==> config.mk <==
export PLATFORM = asap7
export DESIGN_NAME = prco_wb_arb_flat
export DESIGN_NICKNAME = d
export VERILOG_FILES = /design/src/rtl/prco_wb_arb_if.sv /design/src/rtl/prco_wb_arb.sv /design/src/flat_wrapper.sv
export SDC_FILE = /design/constraint.sdc
export NUM_CORES = 1
export LEC_CHECK = 0
export ABC_AREA = 1
export ABC_CLOCK_PERIOD_IN_PS = 750
export BUFFER_PORTS_ARGS = -buffer_cell BUFx2_ASAP7_75t_R
export CAP_MARGIN = 20
export CORE_ASPECT_RATIO = 0.6
export CORE_MARGIN = 2
export CORE_UTILIZATION = 30
export CORNER = TC
export DETAILED_ROUTE_END_ITERATION = 16
export REMOVE_ABC_BUFFERS = 1
export SLEW_MARGIN = 10
export SYNTH_ARGS = -nofsm -noshare
export SYNTH_HDL_FRONTEND = slang
export SYNTH_SLANG_ARGS = --single-unit
==> constraint.sdc <==
# times in ps, capacitances in fF
create_clock -name i_clk -period 750 [get_ports i_clk]
set_input_delay 150 -clock i_clk [delete_from_list [all_inputs] [get_ports i_clk]]
set_output_delay 150 -clock i_clk [all_outputs]
set_load 5 [all_outputs]
==> src/rtl/prco_wb_arb_if.sv <==
// prco_wb_arb bus bundle: enable, ALU/load result inputs, and the
// registered write-port, stall/drop flags and pending-register mask.
// master: drives results (core side). slave: the arbiter.
interface prco_wb_arb_if;
   logic        i_en;
   logic        i_alu_valid;
   logic [2:0]  i_alu_rd;
   logic [15:0] i_alu_dat;
   logic        i_lsu_valid;
   logic [2:0]  i_lsu_rd;
   logic [15:0] i_lsu_dat;
   logic        q_lsu_ready;
   logic        q_alu_stall;
   logic        q_alu_drop;
   logic        q_we;
   logic [2:0]  q_seld;
   logic [15:0] q_datd;
   logic [7:0]  q_pend;

   modport master (
      output i_en, i_alu_valid, i_alu_rd, i_alu_dat,
      output i_lsu_valid, i_lsu_rd, i_lsu_dat,
      input  q_lsu_ready, q_alu_stall, q_alu_drop,
      input  q_we, q_seld, q_datd, q_pend
   );

   modport slave (
      input  i_en, i_alu_valid, i_alu_rd, i_alu_dat,
      input  i_lsu_valid, i_lsu_rd, i_lsu_dat,
      output q_lsu_ready, q_alu_stall, q_alu_drop,
      output q_we, q_seld, q_datd, q_pend
   );
endinterface

==> src/rtl/prco_wb_arb.sv <==
// Register-file write-back arbiter: ALU results win the write slot,
// loads bypass when idle or queue in an in-order buffer.
// Ports: i_clk, i_reset (sync, active-high), bus (slave modport):
//   i_en, ALU/LSU result inputs, q_lsu_ready, q_alu_stall/drop,
//   q_we/q_seld/q_datd to prco_regs, q_pend hazard mask.
module prco_wb_arb #(
   parameter int DEPTH      = 2,
   parameter int STARVE_MAX = 4
) (
   input logic          i_clk,
   input logic          i_reset,
   prco_wb_arb_if.slave bus
);
   localparam int AW  = $clog2(DEPTH);
   localparam int CW  = AW + 1;
   localparam int AGW = $clog2(STARVE_MAX + 1);

   logic [DEPTH-1:0][2:0]  brd_q, brd_d;
   logic [DEPTH-1:0][15:0] bdat_q, bdat_d;
   logic [DEPTH-1:0]       vld_q, vld_d;
   logic [AW-1:0]          wp_q, wp_d, rp_q, rp_d;
   logic [CW-1:0]          cnt_q, cnt_d;
   logic [AGW-1:0]         age_q, age_d;
   logic                   stall_q, stall_d;
   logic                   drop_q, drop_d;
   logic                   we_q, we_d;
   logic [2:0]             seld_q, seld_d;
   logic [15:0]            datd_q, datd_d;

   logic       empty, full, ready, acc;
   logic       pop, push, bypass;
   logic [7:0] pend;

   assign empty = (cnt_q == '0);
   assign full  = (cnt_q == CW'(DEPTH));
   assign ready = bus.i_en && !i_reset && !full;
   assign acc   = bus.i_lsu_valid && ready;

   always_comb begin
      brd_d   = brd_q;
      bdat_d  = bdat_q;
      vld_d   = vld_q;
      wp_d    = wp_q;
      rp_d    = rp_q;
      cnt_d   = cnt_q;
      age_d   = age_q;
      stall_d = stall_q;
      drop_d  = drop_q;
      we_d    = 1'b0;
      seld_d  = seld_q;
      datd_d  = datd_q;
      pop     = 1'b0;
      push    = 1'b0;
      bypass  = 1'b0;
      if (bus.i_en) begin
         stall_d = 1'b0;
         priority case (1'b1)
            stall_q && !empty: begin
               pop = 1'b1;
               if (bus.i_alu_valid) drop_d = 1'b1;
            end
            bus.i_alu_valid: begin
               we_d   = 1'b1;
               seld_d = bus.i_alu_rd;
               datd_d = bus.i_alu_dat;
            end
            !empty: pop = 1'b1;
            bus.i_lsu_valid: begin
               bypass = 1'b1;
               we_d   = 1'b1;
               seld_d = bus.i_lsu_rd;
               datd_d = bus.i_lsu_dat;
            end
            default: ;
         endcase
         if (pop) begin
            we_d        = 1'b1;
            seld_d      = brd_q[rp_q];
            datd_d      = bdat_q[rp_q];
            vld_d[rp_q] = 1'b0;
            rp_d        = rp_q + 1'b1;
         end
         // Push slot can't alias the pop slot: that needs full or empty.
         push = acc && !bypass;
         if (push) begin
            brd_d[wp_q]  = bus.i_lsu_rd;
            bdat_d[wp_q] = bus.i_lsu_dat;
            vld_d[wp_q]  = 1'b1;
            wp_d         = wp_q + 1'b1;
         end
         case ({push, pop})
            2'b10:   cnt_d = cnt_q + CW'(1);
            2'b01:   cnt_d = cnt_q - CW'(1);
            default: cnt_d = cnt_q;
         endcase
         // Age of an unpopped head; on expiry, grant it one forced slot.
         if (pop || empty) begin
            age_d = '0;
         end else if (age_q == AGW'(STARVE_MAX - 1)) begin
            age_d   = '0;
            stall_d = 1'b1;
         end else begin
            age_d = age_q + 1'b1;
         end
      end
   end

   always_comb begin
      pend = '0;
      for (int i = 0; i < DEPTH; i++)
         if (vld_q[i]) pend[brd_q[i]] = 1'b1;
   end

   always_ff @(posedge i_clk) begin
      if (i_reset) begin
         brd_q   <= '0;
         bdat_q  <= '0;
         vld_q   <= '0;
         wp_q    <= '0;
         rp_q    <= '0;
         cnt_q   <= '0;
         age_q   <= '0;
         stall_q <= 1'b0;
         drop_q  <= 1'b0;
         we_q    <= 1'b0;
         seld_q  <= '0;
         datd_q  <= '0;
      end else begin
         brd_q   <= brd_d;
         bdat_q  <= bdat_d;
         vld_q   <= vld_d;
         wp_q    <= wp_d;
         rp_q    <= rp_d;
         cnt_q   <= cnt_d;
         age_q   <= age_d;
         stall_q <= stall_d;
         drop_q  <= drop_d;
         we_q    <= we_d;
         seld_q  <= seld_d;
         datd_q  <= datd_d;
      end
   end

   assign bus.q_lsu_ready = ready;
   assign bus.q_alu_stall = stall_q;
   assign bus.q_alu_drop  = drop_q;
   assign bus.q_we        = we_q;
   assign bus.q_seld      = seld_q;
   assign bus.q_datd      = datd_q;
   assign bus.q_pend      = pend;
endmodule

==> src/flat_wrapper.sv <==
// flat-port wrapper written by rule: the top's interface ports become plain ports
module prco_wb_arb_flat 
#(
   parameter int DEPTH      = 2,
   parameter int STARVE_MAX = 4
)
  (i_clk, i_reset, bus_i_en, bus_i_alu_valid, bus_i_alu_rd, bus_i_alu_dat, bus_i_lsu_valid, bus_i_lsu_rd, bus_i_lsu_dat, bus_q_lsu_ready, bus_q_alu_stall, bus_q_alu_drop, bus_q_we, bus_q_seld, bus_q_datd, bus_q_pend);
  prco_wb_arb_if bus_i ();
  input logic i_clk;
  input logic i_reset;
  input wire logic [$bits(bus_i.i_en)-1:0] bus_i_en;
  input wire logic [$bits(bus_i.i_alu_valid)-1:0] bus_i_alu_valid;
  input wire logic [$bits(bus_i.i_alu_rd)-1:0] bus_i_alu_rd;
  input wire logic [$bits(bus_i.i_alu_dat)-1:0] bus_i_alu_dat;
  input wire logic [$bits(bus_i.i_lsu_valid)-1:0] bus_i_lsu_valid;
  input wire logic [$bits(bus_i.i_lsu_rd)-1:0] bus_i_lsu_rd;
  input wire logic [$bits(bus_i.i_lsu_dat)-1:0] bus_i_lsu_dat;
  output wire logic [$bits(bus_i.q_lsu_ready)-1:0] bus_q_lsu_ready;
  output wire logic [$bits(bus_i.q_alu_stall)-1:0] bus_q_alu_stall;
  output wire logic [$bits(bus_i.q_alu_drop)-1:0] bus_q_alu_drop;
  output wire logic [$bits(bus_i.q_we)-1:0] bus_q_we;
  output wire logic [$bits(bus_i.q_seld)-1:0] bus_q_seld;
  output wire logic [$bits(bus_i.q_datd)-1:0] bus_q_datd;
  output wire logic [$bits(bus_i.q_pend)-1:0] bus_q_pend;
  assign bus_i.i_en = bus_i_en;
  assign bus_i.i_alu_valid = bus_i_alu_valid;
  assign bus_i.i_alu_rd = bus_i_alu_rd;
  assign bus_i.i_alu_dat = bus_i_alu_dat;
  assign bus_i.i_lsu_valid = bus_i_lsu_valid;
  assign bus_i.i_lsu_rd = bus_i_lsu_rd;
  assign bus_i.i_lsu_dat = bus_i_lsu_dat;
  assign bus_q_lsu_ready = bus_i.q_lsu_ready;
  assign bus_q_alu_stall = bus_i.q_alu_stall;
  assign bus_q_alu_drop = bus_i.q_alu_drop;
  assign bus_q_we = bus_i.q_we;
  assign bus_q_seld = bus_i.q_seld;
  assign bus_q_datd = bus_i.q_datd;
  assign bus_q_pend = bus_i.q_pend;
  prco_wb_arb #(.DEPTH(DEPTH), .STARVE_MAX(STARVE_MAX)) u_core (.i_clk(i_clk), .i_reset(i_reset), .bus(bus_i));
endmodule
=== After elaboration in Yosys (flattened, before gate mapping) ===
Index checks and enable logic that the tools add are counted.

* $add $sub $neg: 5
* Multipliers: 0
* Div/mod/pow operators: 0
* Magnitude comparators: 8
* Eq/ne operators: 5
* Shifts and indexed selects: 0
* Muxes and demuxes: 50
* Bitwise operators: 5
* Reductions and logical operators: 24

{| class="wikitable"
|+ Operators by type and width
! operator !! count
|-
| $mux W16 || 8
|-
| $bwmux W32 || 1
|-
| $mux W3 || 10
|-
| $mux W1 || 18
|-
| $demux W16 S1 || 1
|-
| $mux W8 || 2
|-
| $logic_and A1 B1 Y1 || 9
|-
| $lt A3 B4 Y1 const B || 2
|-
| $or A8 B8 Y8 || 1
|-
| $bwmux W6 || 1
|-
| $demux W1 S3 || 2
|-
| $ge A3 B1 Y1 const B || 2
|-
| $mux W2 || 3
|-
| $reduce_and A2 Y1 || 3
|-
| $reduce_bool A3 Y1 || 2
|-
| $eq A2 B2 Y1 const B || 2
|-
| $logic_not A1 Y1 || 4
|-
| $lt A1 B2 Y1 const B || 2
|-
| $pmux W2 S2 || 1
|-
| $reduce_and A4 Y1 || 1
|-
| $add A3 B1 Y3 const B || 1
|-
| $demux W3 S1 || 1
|-
| $eq A3 B2 Y1 const B || 1
|-
| $reduce_and A3 Y1 || 1
|-
| other kinds (15) || 18
|}

* Register bits: 69
* Latch bits: 0
* Memory bits (writable): 0
* Memory bits (read-only): 0
* Bits of input ports: 43
* Output and inout port bits: 31
* Logic and storage cells: 111
* Memories kept: 0

=== Logic depth before layout (Yosys ltp) ===
Gate-level depths: netlist of the first run.

* Depth in word-level cells: 10
* Depth in mapped cells: 9
* Depth with buffers taken out: 8

=== Worst setup path before layout of the first run ===
Ideal clock, no wire load.

* Path type: input port to output port
* Start: in bus_i_en
* End: out bus_q_lsu_ready
* Arrival time: 236.1 ps
* Data required time: 600.0 ps
* Path slack: 363.9 ps
* Stages: 5
* Buffers on the path: 1
* Cell sequence: BUFx6f INVx5 NOR2x2 NAND2x2 INVx1

* Word-level cells in the longest chain between the ends: 2

{| class="wikitable"
|+ Ends and longest elaborated chain
! item !! RTL line !! text
|-
| from (decl) || flat_wrapper.sv:11 || <nowiki>input wire logic [$bits(bus_i.i_en)-1:0] bus_i_en;</nowiki>
|-
| $logic_and A1 B1 Y1 (2 in a row) || prco_wb_arb.sv:36 || <nowiki>assign ready = bus.i_en && !i_reset && !full;</nowiki>
|-
| to (decl) || flat_wrapper.sv:18 || <nowiki>output wire logic [$bits(bus_i.q_lsu_ready)-1:0] bus_q_lsu_ready;</nowiki>
|}

No other way between the ends.

=== Final worst setup path of the first run ===
* Start: in i_reset
* End: out bus_q_lsu_ready

* Word-level cells in the longest chain between the ends: 3

{| class="wikitable"
|+ Ends and longest elaborated chain
! item !! RTL line !! text
|-
| from (decl) || flat_wrapper.sv:10 || <nowiki>input logic i_reset;</nowiki>
|-
| $logic_not A1 Y1 || prco_wb_arb.sv:36 ||
|-
| $logic_and A1 B1 Y1 (2 in a row) || prco_wb_arb.sv:36 ||
|}

No other way between the ends.

==> results of run 1 <==
## how the worst max path moves through the flow
| stage | startpoint | end | slack, ps |
|---|---|---|---|
| after detailed placement | i_reset | u_core.wp_q$_SDFFE_PP0P_ | 274 |
| after CTS | i_reset | bus_q_lsu_ready | 279 |
| after global routing | i_reset | bus_q_lsu_ready | 276 |
| final | i_reset | bus_q_lsu_ready | 288 |
| after global placement | i_reset | u_core.wp_q$_SDFFE_PP0P_ | 274 |
| after floorplan | bus_i_lsu_valid | u_core.bus.q_datd[0]$_SDFFE_PP0P_ | 379 |
## registers in the layout, summed over array words and instances, names as in the netlist, 2 cells and up
name / cells
u_core.age_q: 3
u_core.bdat_q: 32
u_core.brd_q: 6
u_core.bus.q_datd: 16
u_core.bus.q_seld: 3
u_core.cnt_q: 2
u_core.vld_q: 2
## cells in the mapped netlist (all sizes together)
master and instances:
AND4 1, XNOR2 1, XOR2 1, DFFHQN 69
NOR2 41, INV 59, OA21 75, BUF 32
AO32 8, AOI21 57, AND2 5, NAND2 40
OAI21 22, AO21 29, AND3 9, NOR3 1
AO22 2
## worst min-delay path: stages, from the launching register on
cell and delay (ps):
DFFHQNx1 54, INVx1 9, AND3x1 15
## logic make-up (layout without fill, tap and decap cells)
| logic type | count (synthesis) | count (layout) |
|---|---|---|
| xor+xnor | 2 | 2 |
| flops | 69 | 69 |
| simple gates | 97 | 97 |
| buf+inv | 91 | 151 |
| compound gates | 193 | 193 |
## area by class of cell
type                       instances  area [sq um]
multi-input combinational        292          29.9
timing repair buffer              76          5.60
tap                               76          2.22
fill                             840           117
clock inverter                     3         0.292
sequential                        69          20.1
inverter                          59          2.65
clock buffer                      13          2.43
## power groups by stage
stage | clock [mW] | sequential, mW | combinational [mW]
floorplan | 0 | 0.124 | 0.0313
global placement | 0 | 0.124 | 0.0477
detailed placement | 0 | 0.124 | 0.0480
CTS | 0.115 | 0.119 | 0.0481
global route | 0.118 | 0.120 | 0.0503
finish | 0.114 | 0.119 | 0.0477
## through the flow
stage | cell area, sq um | std cells | hold slack, ps
2_1_floorplan | 52.7 | 420 | 60.3
3_3_place_gp | 60.5 | 572 | 62.1
3_5_place_dp | 60.5 | 572 | 62.5
4_1_cts | 63.2 | 588 | 62.6
5_1_grt | 63.2 | 588 | 65.8
6_report | 63.2 | 588 | 62.7
## layer usage
metal / global-route usage (%) / wire length [um] / up-vias
M7: 0 / 0 / -
M6: 0 / 0 / 0
M5: 1.42 / 53 / 0
M4: 2.80 / 145 / 37
M3: 7.69 / 478 / 233
M2: 11.6 / 572 / 2125
M1: - / - / 1601
==> flow_summary.yaml, run 1 <==
timing:
  slew_violations: 0
  setup-violations-final: 0
  maxSlewHeadroom_pct: 28.7
  fin_skew_ps: 3.37
  finalSetupTns_ps: 0
  fin_crit_ps: 462
  final.setup.worst_slack_ps: 288
  max_freq_mhz: 2160
  worst_pin_slew_ps: 228
  rsz0062_at_grt: "false"
  post-route-period-util_pct: 61.7
  hold_violations: 0
final_layout:
  fin_nets: 550
  final_cell_mix: "75 x OA21x2, 72 x BUFx2, 69 x DFFHQNx1"
  fin_util_pct: 35.0
  mostFrequentLayoutCell: "OA21x2"
  syn_to_final_growth_pct: 12.5
  insertedDiodeCount: 0
  drive_gt1_share_pct: 35.5
clocking:
  hold_buffers: 0
  clock-sinks: 69
  cts_tree: "done"
  ctsLongestPathBuffers: 2
  numCtsBuffers: 9
  path_clk_slew_ps: 24
  htree_levels: 3
  cts_setup_buffers: 0
  ctsResizeCount: 0
  clk_latency_ps: 63
  clockRootBuffer: "BUFx4"
grt:
  grt_first_pass_wirelength_um: 1940
  grt_overflow: 0
  first_global_vias: 3680
  grt_max_degree: 40
  grt_usage_pct: 4.78
synth:
  yosys_warnings: 1
  synth_seq_area_share_pct: 35.8
  ys_ff_latch: 69
  synth_comb_area_leader: "compound AO/OA/AOI/OAI gates"
  synthAdderAreaFrac_pct: 0
  netlist.area_leader.share_pct: 35.8
  syn_area_per_cell_sq_um: 0.124
  synth_top_area_cell: "DFFHQNx1"
  synth-xor-area-share_pct: 0.571
  syn_area_sq_um: 56.2
  yosys-top-cells-area: "DFFHQNx1 36%, OA21x2 14%, AOI21x1 12%"
  syn_inst: 452
  synth_simple_gate_area_share_pct: 16.0
  synth_compound_area_share_pct: 36.7
  ys_types: 28
critical_path:
  crit_arrival_ps: 312
  r2r_start: "u_core.rp_q$_SDFFE_PP0P_"
  cp_max_fo: 30
  r2r_setup_slack_ps: 408
  setup.worst_path.start_class: "input port"
  cp.depth: 5
  path_class: "input port to output port"
  max_stage_delay_ps: 51
  cp_top_family: "buffers and inverters"
  reg2reg_depth: 6
  worstPathBufferInverterCount: 3
  r2r_end: "u_core.bus.q_datd[13]$_SDFFE_PP0P_"
  worstPathCellList: "BUFx3, NOR2x2, NAND2x2, INVx1, BUFx2"
  worstPathRequired_ps: 600
  end_kind: "output port"
  worst_path_max_delay_cell: "BUFx3"
pwr:
  p_sw_share_pct: 27.5
  p_total_mw: 0.281
  p_per_area_nw_per_um2: 4440
  p_comb_share_pct: 17.0
  p_sw_mw: 0.0772
  p_leak_nw: 56.7
  ir_worst_vdd_mv: 1.28
  p_int_mw: 0.203
  seqPwrFrac_pct: 42.5
  pwr-share-clk_pct: 40.5
floorplan:
  start_util_pct: 31.1
  die_w_um: 21.7
  fp.dieH_um: 14.6
  die_area_sq_um: 316
  io_pins: 74
  row_count: 38
  core_sq_um: 181
min_path:
  hp-start: "u_core.age_q[2]$_SDFFE_PP0P_"
  hold_class: "flip-flop to flip-flop"
  whs_path_depth: 2
  holdPathEnd: "u_core.age_q[2]$_SDFFE_PP0P_"
placement:
  dp_hpwl_um: 918
  port_buffers: 73
  post-place-ws_ps: 274
  routabilityCongestion: 0.531
route:
  drt-wirelength-per-cell_um: 2.12
  drt_pass1_iterations: 4
  avgViaCountPerCell: 6.80
  vias: 3996
  wl_um: 1250
  post-route-drc-count: 0
  drtAntennaViolNets: 0
  first_iter_violations: 110
outcome:
  outcome: "finished clean"
job:
  cap_violations: 0
(Power assumes the default switching activity.)
==> run 2, diff against run 1 <==
--- a/config.mk
+++ b/config.mk
@@ -5,8 +5,8 @@
 export SDC_FILE = /design/constraint.sdc
 export NUM_CORES = 1
 export LEC_CHECK = 0
-export ABC_AREA = 1
-export ABC_CLOCK_PERIOD_IN_PS = 750
+export ABC_AREA = 0
+export ABC_CLOCK_PERIOD_IN_PS = 445
 export BUFFER_PORTS_ARGS = -buffer_cell BUFx2_ASAP7_75t_R
 export CAP_MARGIN = 20
 export CORE_ASPECT_RATIO = 0.6
==> constraint.sdc (replaced) <==
# times in ps, capacitances in fF
create_clock -name i_clk -period 445 [get_ports i_clk]
set_input_delay 89 -clock i_clk [delete_from_list [all_inputs] [get_ports i_clk]]
set_output_delay 89 -clock i_clk [all_outputs]
set_load 5 [all_outputs]
==> flow_summary.yaml, run 2 <==
floorplan:
  die_w_um: 21.1
  core_sq_um: 170
  row_count: 37
  io_pins: 74
  fp.dieH_um: 14.3
  die_area_sq_um: 301
  start_util_pct: 30.9
synth:
  netlist.area_leader.share_pct: 38.3
  syn_inst: 424
  synth_seq_area_share_pct: 38.3
  synth_commonest_cells: "76 x OA211x2, 69 x DFFHQNx1, 61 x AO21x1"
  yosys-top-cells-area: "DFFHQNx1 38%, OA211x2 17%, AO21x1 10%"
  synth-xor-area-share_pct: 0.638
  synth_comb_area_leader: "compound AO/OA/AOI/OAI gates"
  ys_types: 30
  yosysMostFrequentCell: "OA211x2"
  ys_ff_latch: 69
  synth_top_area_cell: "DFFHQNx1"
  async_flop_share_pct: 0
  synth_simple_gate_area_share_pct: 19.0
  syn_area_per_cell_sq_um: 0.124
  synthAdderAreaFrac_pct: 0
  syn_area_sq_um: 52.6
  yosys_warnings: 1
  yosys_most_used_dff: "DFFHQNx1"
  synth_compound_area_share_pct: 31.5
critical_path:
  max_stage_delay_ps: 73
  end_kind: "output port"
  worstPathRequired_ps: 356
  r2r_start: "u_core.cnt_q[0]$_SDFFE_PP0P_"
  r2r_end: "u_core.cnt_q[0]$_SDFFE_PP0P_"
  setup.worst_path.start_class: "flip-flop"
  cp_max_fo: 6
  reg2reg_depth: 5
  path_class: "flip-flop to output port"
  crit_arrival_ps: 248
  worst_path_max_delay_cell: "DFFHQNx1"
  worstPathCellList: "INVx1, AND2x2, AO32x1, BUFx2"
  r2r_setup_slack_ps: 151
pwr:
  ir_worst_vdd_mv: 1.53
  p_total_mw: 0.410
  p_int_mw: 0.299
  p_comb_share_pct: 18.2
  p_sw_mw: 0.110
  seqPwrFrac_pct: 48.5
  p_per_area_nw_per_um2: 6910
  p_leak_nw: 54.8
  pwr-share-clk_pct: 33.3
  p_sw_share_pct: 27.0
clocking:
  path_clk_slew_ps: 23
  clockRootBuffer: "BUFx4"
  ctsLongestPathBuffers: 2
  numCtsBuffers: 9
  cts_tree: "done"
  cts_setup_buffers: 0
  ctsResizeCount: 0
  htree_levels: 3
  clock-sinks: 69
  clk_latency_ps: 62
  hold_buffers: 0
final_layout:
  final_cells: 560
  mostFrequentLayoutCell: "OA211x2"
  syn_to_final_growth_pct: 12.9
  fin_nets: 524
  final_cell_mix: "76 x OA211x2, 75 x BUFx2, 69 x DFFHQNx1"
  drive_gt1_share_pct: 44.7
  regMostFlops: "u_core.bdat_q"
  fin_area_sq_um: 59.3
  insertedDiodeCount: 0
  fin_util_pct: 34.9
  largest_reg_flops: 32
timing:
  max_freq_mhz: 2970
  post-route-period-util_pct: 75.7
  hold_violations: 0
  rsz0062_at_grt: "false"
  final.setup.worst_slack_ps: 108
  maxSlewHeadroom_pct: 56.0
  slew_violations: 0
  fin_skew_ps: 3.77
  hold_slack_ps: 42.7
  setup-violations-final: 0
  worst_pin_slew_ps: 141
  fin_crit_ps: 337
  finalSetupTns_ps: 0
placement:
  post-place-ws_ps: 56.5
  port_buffers: 73
  place_area_sq_um: 57.5
  dp_hpwl_um: 911
  dp_cells: 544
  routabilityCongestion: 0.542
grt:
  grt_max_degree: 66
  grt_overflow: 0
  grt_usage_pct: 5.10
  grt_first_pass_wirelength_um: 1950
  first_global_vias: 3624
route:
  drt-wirelength-per-cell_um: 2.29
  wl_um: 1280
  routed-wl-m4_um: 167
  drtAntennaViolNets: 0
  post-route-drc-count: 0
  vias: 4022
  drt_pass1_iterations: 4
  m3_length_um: 501
  top_layer: "M5"
  avgViaCountPerCell: 7.18
  wl_m2_um: 573
  first_iter_violations: 83
min_path:
  hold_class: "input port to flip-flop"
  hp-start: "i_reset"
  holdPathEnd: "u_core.cnt_q[1]$_SDFFE_PP0P_"
  whs_path_depth: 2
job:
  cap_violations: 0
outcome:
  outcome: "finished clean"
==> run 2: routing by layer <==
metal	GRT usage [%]	vias up
M3	8.16	268
M5	1.26	0
M4	2.91	46
M1	-	1584
M7	0	-
M6	0	0
M2	12.9	2124
==> run 2: cells by family (layout without fill, tap and decap cells) <==
logic type,after synthesis,in the layout
AO/OA/AOI/OAI,156,156
AND/OR/NAND/NOR,110,110
buffers and inverters,87,149
flip-flops,69,69
XOR/XNOR,2,2
==> run 2: worst max-delay path by stage <==
| stage | startpoint | slack, ps | to | cells after the start |
|---|---|---|---|---|
| 6_report | u_core.brd_q[3]$_SDFFE_PP0P_ | 108 | bus_q_pend[5] | 4 |
| 2_1_floorplan | bus_i_alu_valid | 46 | u_core.bdat_q[0]$_SDFFE_PP0P_ | 4 |
| 4_1_cts | u_core.brd_q[3]$_SDFFE_PP0P_ | 107 | bus_q_pend[5] | 4 |
| 3_5_place_dp | bus_i_alu_valid | 57 | u_core.bdat_q[26]$_SDFFE_PP0P_ | 6 |
| 5_1_grt | u_core.brd_q[3]$_SDFFE_PP0P_ | 100 | bus_q_pend[5] | 4 |
| 3_3_place_gp | bus_i_alu_valid | 64 | u_core.bdat_q[16]$_SDFFE_PP0P_ | 6 |
==> run 2: area by class of cell <==
type                       instances  area (sq um)
clock buffer                      14          1.68
tap                               74          2.16
multi-input combinational        268          26.9
inverter                          52          2.33
sequential                        69          20.1
fill                             825           111
timing repair buffer              81          6.02
clock inverter                     2         0.146
==> run 2: critical path, delay by kind of cell (launching register included) <==
family          cells  cell delay [ps]
flops               1               73
buf+inv             2               54
compound gates      1               29
simple gates        1               28
==> run 2: power by group through the flow <==
stage               sequential, mW  combinational [mW]  clock [mW]
floorplan                    0.206              0.0514           0
global placement             0.206              0.0745           0
detailed placement           0.206              0.0748           0
CTS                          0.199              0.0751       0.139
global route                 0.199              0.0784       0.144
finish                       0.199              0.0746       0.137
==> run 3, diff against run 2 <==
--- a/config.mk
+++ b/config.mk
@@ -5,8 +5,8 @@
 export SDC_FILE = /design/constraint.sdc
 export NUM_CORES = 1
 export LEC_CHECK = 0
-export ABC_AREA = 0
-export ABC_CLOCK_PERIOD_IN_PS = 445
+export ABC_AREA = 1
+export ABC_CLOCK_PERIOD_IN_PS = 270
 export BUFFER_PORTS_ARGS = -buffer_cell BUFx2_ASAP7_75t_R
 export CAP_MARGIN = 20
 export CORE_ASPECT_RATIO = 0.6
==> constraint.sdc (replaced) <==
# times in ps, capacitances in fF
create_clock -name i_clk -period 270 [get_ports i_clk]
set_input_delay 54 -clock i_clk [delete_from_list [all_inputs] [get_ports i_clk]]
set_output_delay 54 -clock i_clk [all_outputs]
set_load 5 [all_outputs]
==> flow_summary.yaml, run 3 (synthesis results as in run 1) <==
final_layout:
  largest_reg_flops: 32
  regArea_sq_um: 20.1
  multi_input_area_sq_um: 30.0
  syn_to_final_growth_pct: 17.1
  final_cell_mix: "75 x OA21x2, 69 x DFFHQNx1, 63 x BUFx2"
  nFillCells: 866
  final_cells: 616
  drive_gt1_share_pct: 40.2
  regMostFlops: "u_core.bdat_q"
  insertedDiodeCount: 0
  mostFrequentLayoutCell: "OA21x2"
  fin_nets: 581
floorplan:
  row_count: 38
  die_area_sq_um: 316
  fp.dieH_um: 14.6
  core_sq_um: 181
  start_util_pct: 31.1
  io_pins: 74
  die_w_um: 21.7
min_path:
  hold_class: "input port to flip-flop"
critical_path:
  max_stage_delay_ps: 61
  worstPathCellList: "BUFx3, AND3x1, AO32x1, BUFx3"
  setup.worst_path.start_class: "flip-flop"
  crit_arrival_ps: 229
  cp_max_fo: 3
  end_kind: "output port"
  worst_path_max_delay_cell: "DFFHQNx1"
  path_common_cell: "BUFx3"
  worstPathBufferInverterCount: 2
  cp_top_family: "flip-flops"
  path_class: "flip-flop to output port"
  worstPathRequired_ps: 216
route:
  drt-wirelength-per-cell_um: 2.07
  post-route-drc-count: 0
  first_iter_violations: 97
  drtAntennaViolNets: 0
  vias: 4084
  drt_pass1_iterations: 2
  wl_um: 1270
  avgViaCountPerCell: 6.63
outcome:
  outcome: "finished with violations"
  violations: "negative setup slack"
clocking:
  clock-sinks: 69
  cts_tree: "done"
  ctsLongestPathBuffers: 2
  path_clk_slew_ps: 22
  clk_latency_ps: 62
  numCtsBuffers: 9
  hold_buffers: 0
  clockRootBuffer: "BUFx4"
  htree_levels: 3
job:
  cap_violations: 0
timing:
  final.setup.worst_slack_ps: -12.6
  setup-violations-final: 8
  fin_skew_ps: 3.73
  maxSlewHeadroom_pct: 32.5
  post-route-period-util_pct: 105
  max_freq_mhz: 3540
  worst_pin_slew_ps: 216
  rsz0062_at_grt: "true"
  finalSetupTns_ps: -81.5
  fin_crit_ps: 283
  hold_violations: 0
  slew_violations: 0
pwr:
  seqPwrFrac_pct: 48.0
  p_int_mw: 0.495
  p_sw_share_pct: 28.2
  p_leak_nw: 62.9
  p_sw_mw: 0.194
  ir_worst_vdd_mv: 2.26
  p_comb_share_pct: 20.9
  p_per_area_nw_per_um2: 10500
  pwr-share-clk_pct: 31.1
grt:
  grt_usage_pct: 4.93
  first_global_vias: 3835
  grt_overflow: 0
  grt_first_pass_wirelength_um: 2020
  grt_max_degree: 60
placement:
  dp_cells: 587
  dp_hpwl_um: 965
  routabilityCongestion: 0.537
  port_buffers: 73
  post-place-ws_ps: 5.00
## run 3: worst register-to-register path, stage by stage, from the launching register on
cell      delay (ps)
DFFHQNx1          69
NAND2x1           28
NAND2x2           17
BUFx3             23
NOR2x2            18
NAND2x2           17
BUFx3             35
AOI21x1           21
OA21x2            27
## run 3: stage by stage
step	cell area, sq um	power [mW]	utilization, %	hold slack [ps]
finish	65.8	0.690	36.4	16.7
detailed placement	62.2	0.483	34.4	62.8
CTS	65.1	0.691	36.1	15.0
global route	65.8	0.711	36.4	12.5
global placement	62.2	0.482	34.4	63.3
floorplan	52.7	0.431	-	48.7
## run 3: final timing paths
path,from,endpoint,slack (ps),cells past startpoint
hold reg to reg,u_core.age_q[2]$_SDFFE_PP0P_,u_core.age_q[2]$_SDFFE_PP0P_,65,2
setup / recovery,u_core.brd_q[5]$_SDFFE_PP0P_,bus_q_pend[2],-13,4
hold / removal,bus_i_lsu_dat[3],u_core.bdat_q[19]$_SDFFE_PP0P_,17,2
setup reg to reg,u_core.cnt_q[0]$_SDFFE_PP0P_,u_core.bdat_q[8]$_SDFFE_PP0P_,6,8
## run 3: metal layers
metal	track usage, %	routed length, um
M7	0	0
M3	8.23	516
M5	1.12	37
M4	2.57	138
M2	12.2	582
M6	0	0
## run 3: power by group through the flow
stage                     Combinational [mW]  Sequential [mW]  Clock (mW)
after floorplan                       0.0868            0.344           0
after global placement                 0.138            0.344           0
after detailed placement               0.139            0.344           0
after CTS                              0.143            0.331       0.217
after global routing                   0.152            0.332       0.227
final                                  0.144            0.331       0.214
## run 3: area by class of cell
class	instances	area share (%)
Tap cell	76	3.37
Timing Repair Buffer	107	13.8
Sequential cell	69	30.6
Inverter	59	4.14
Clock buffer	13	2.50
Multi-Input combinational cell	292	45.6
## run 3: repair_timing
action	4_1_cts	5_1_grt
pin swaps	3	7
setup endpoints to repair	9	60
setup buffers	13	3
gates resized for setup	12	9
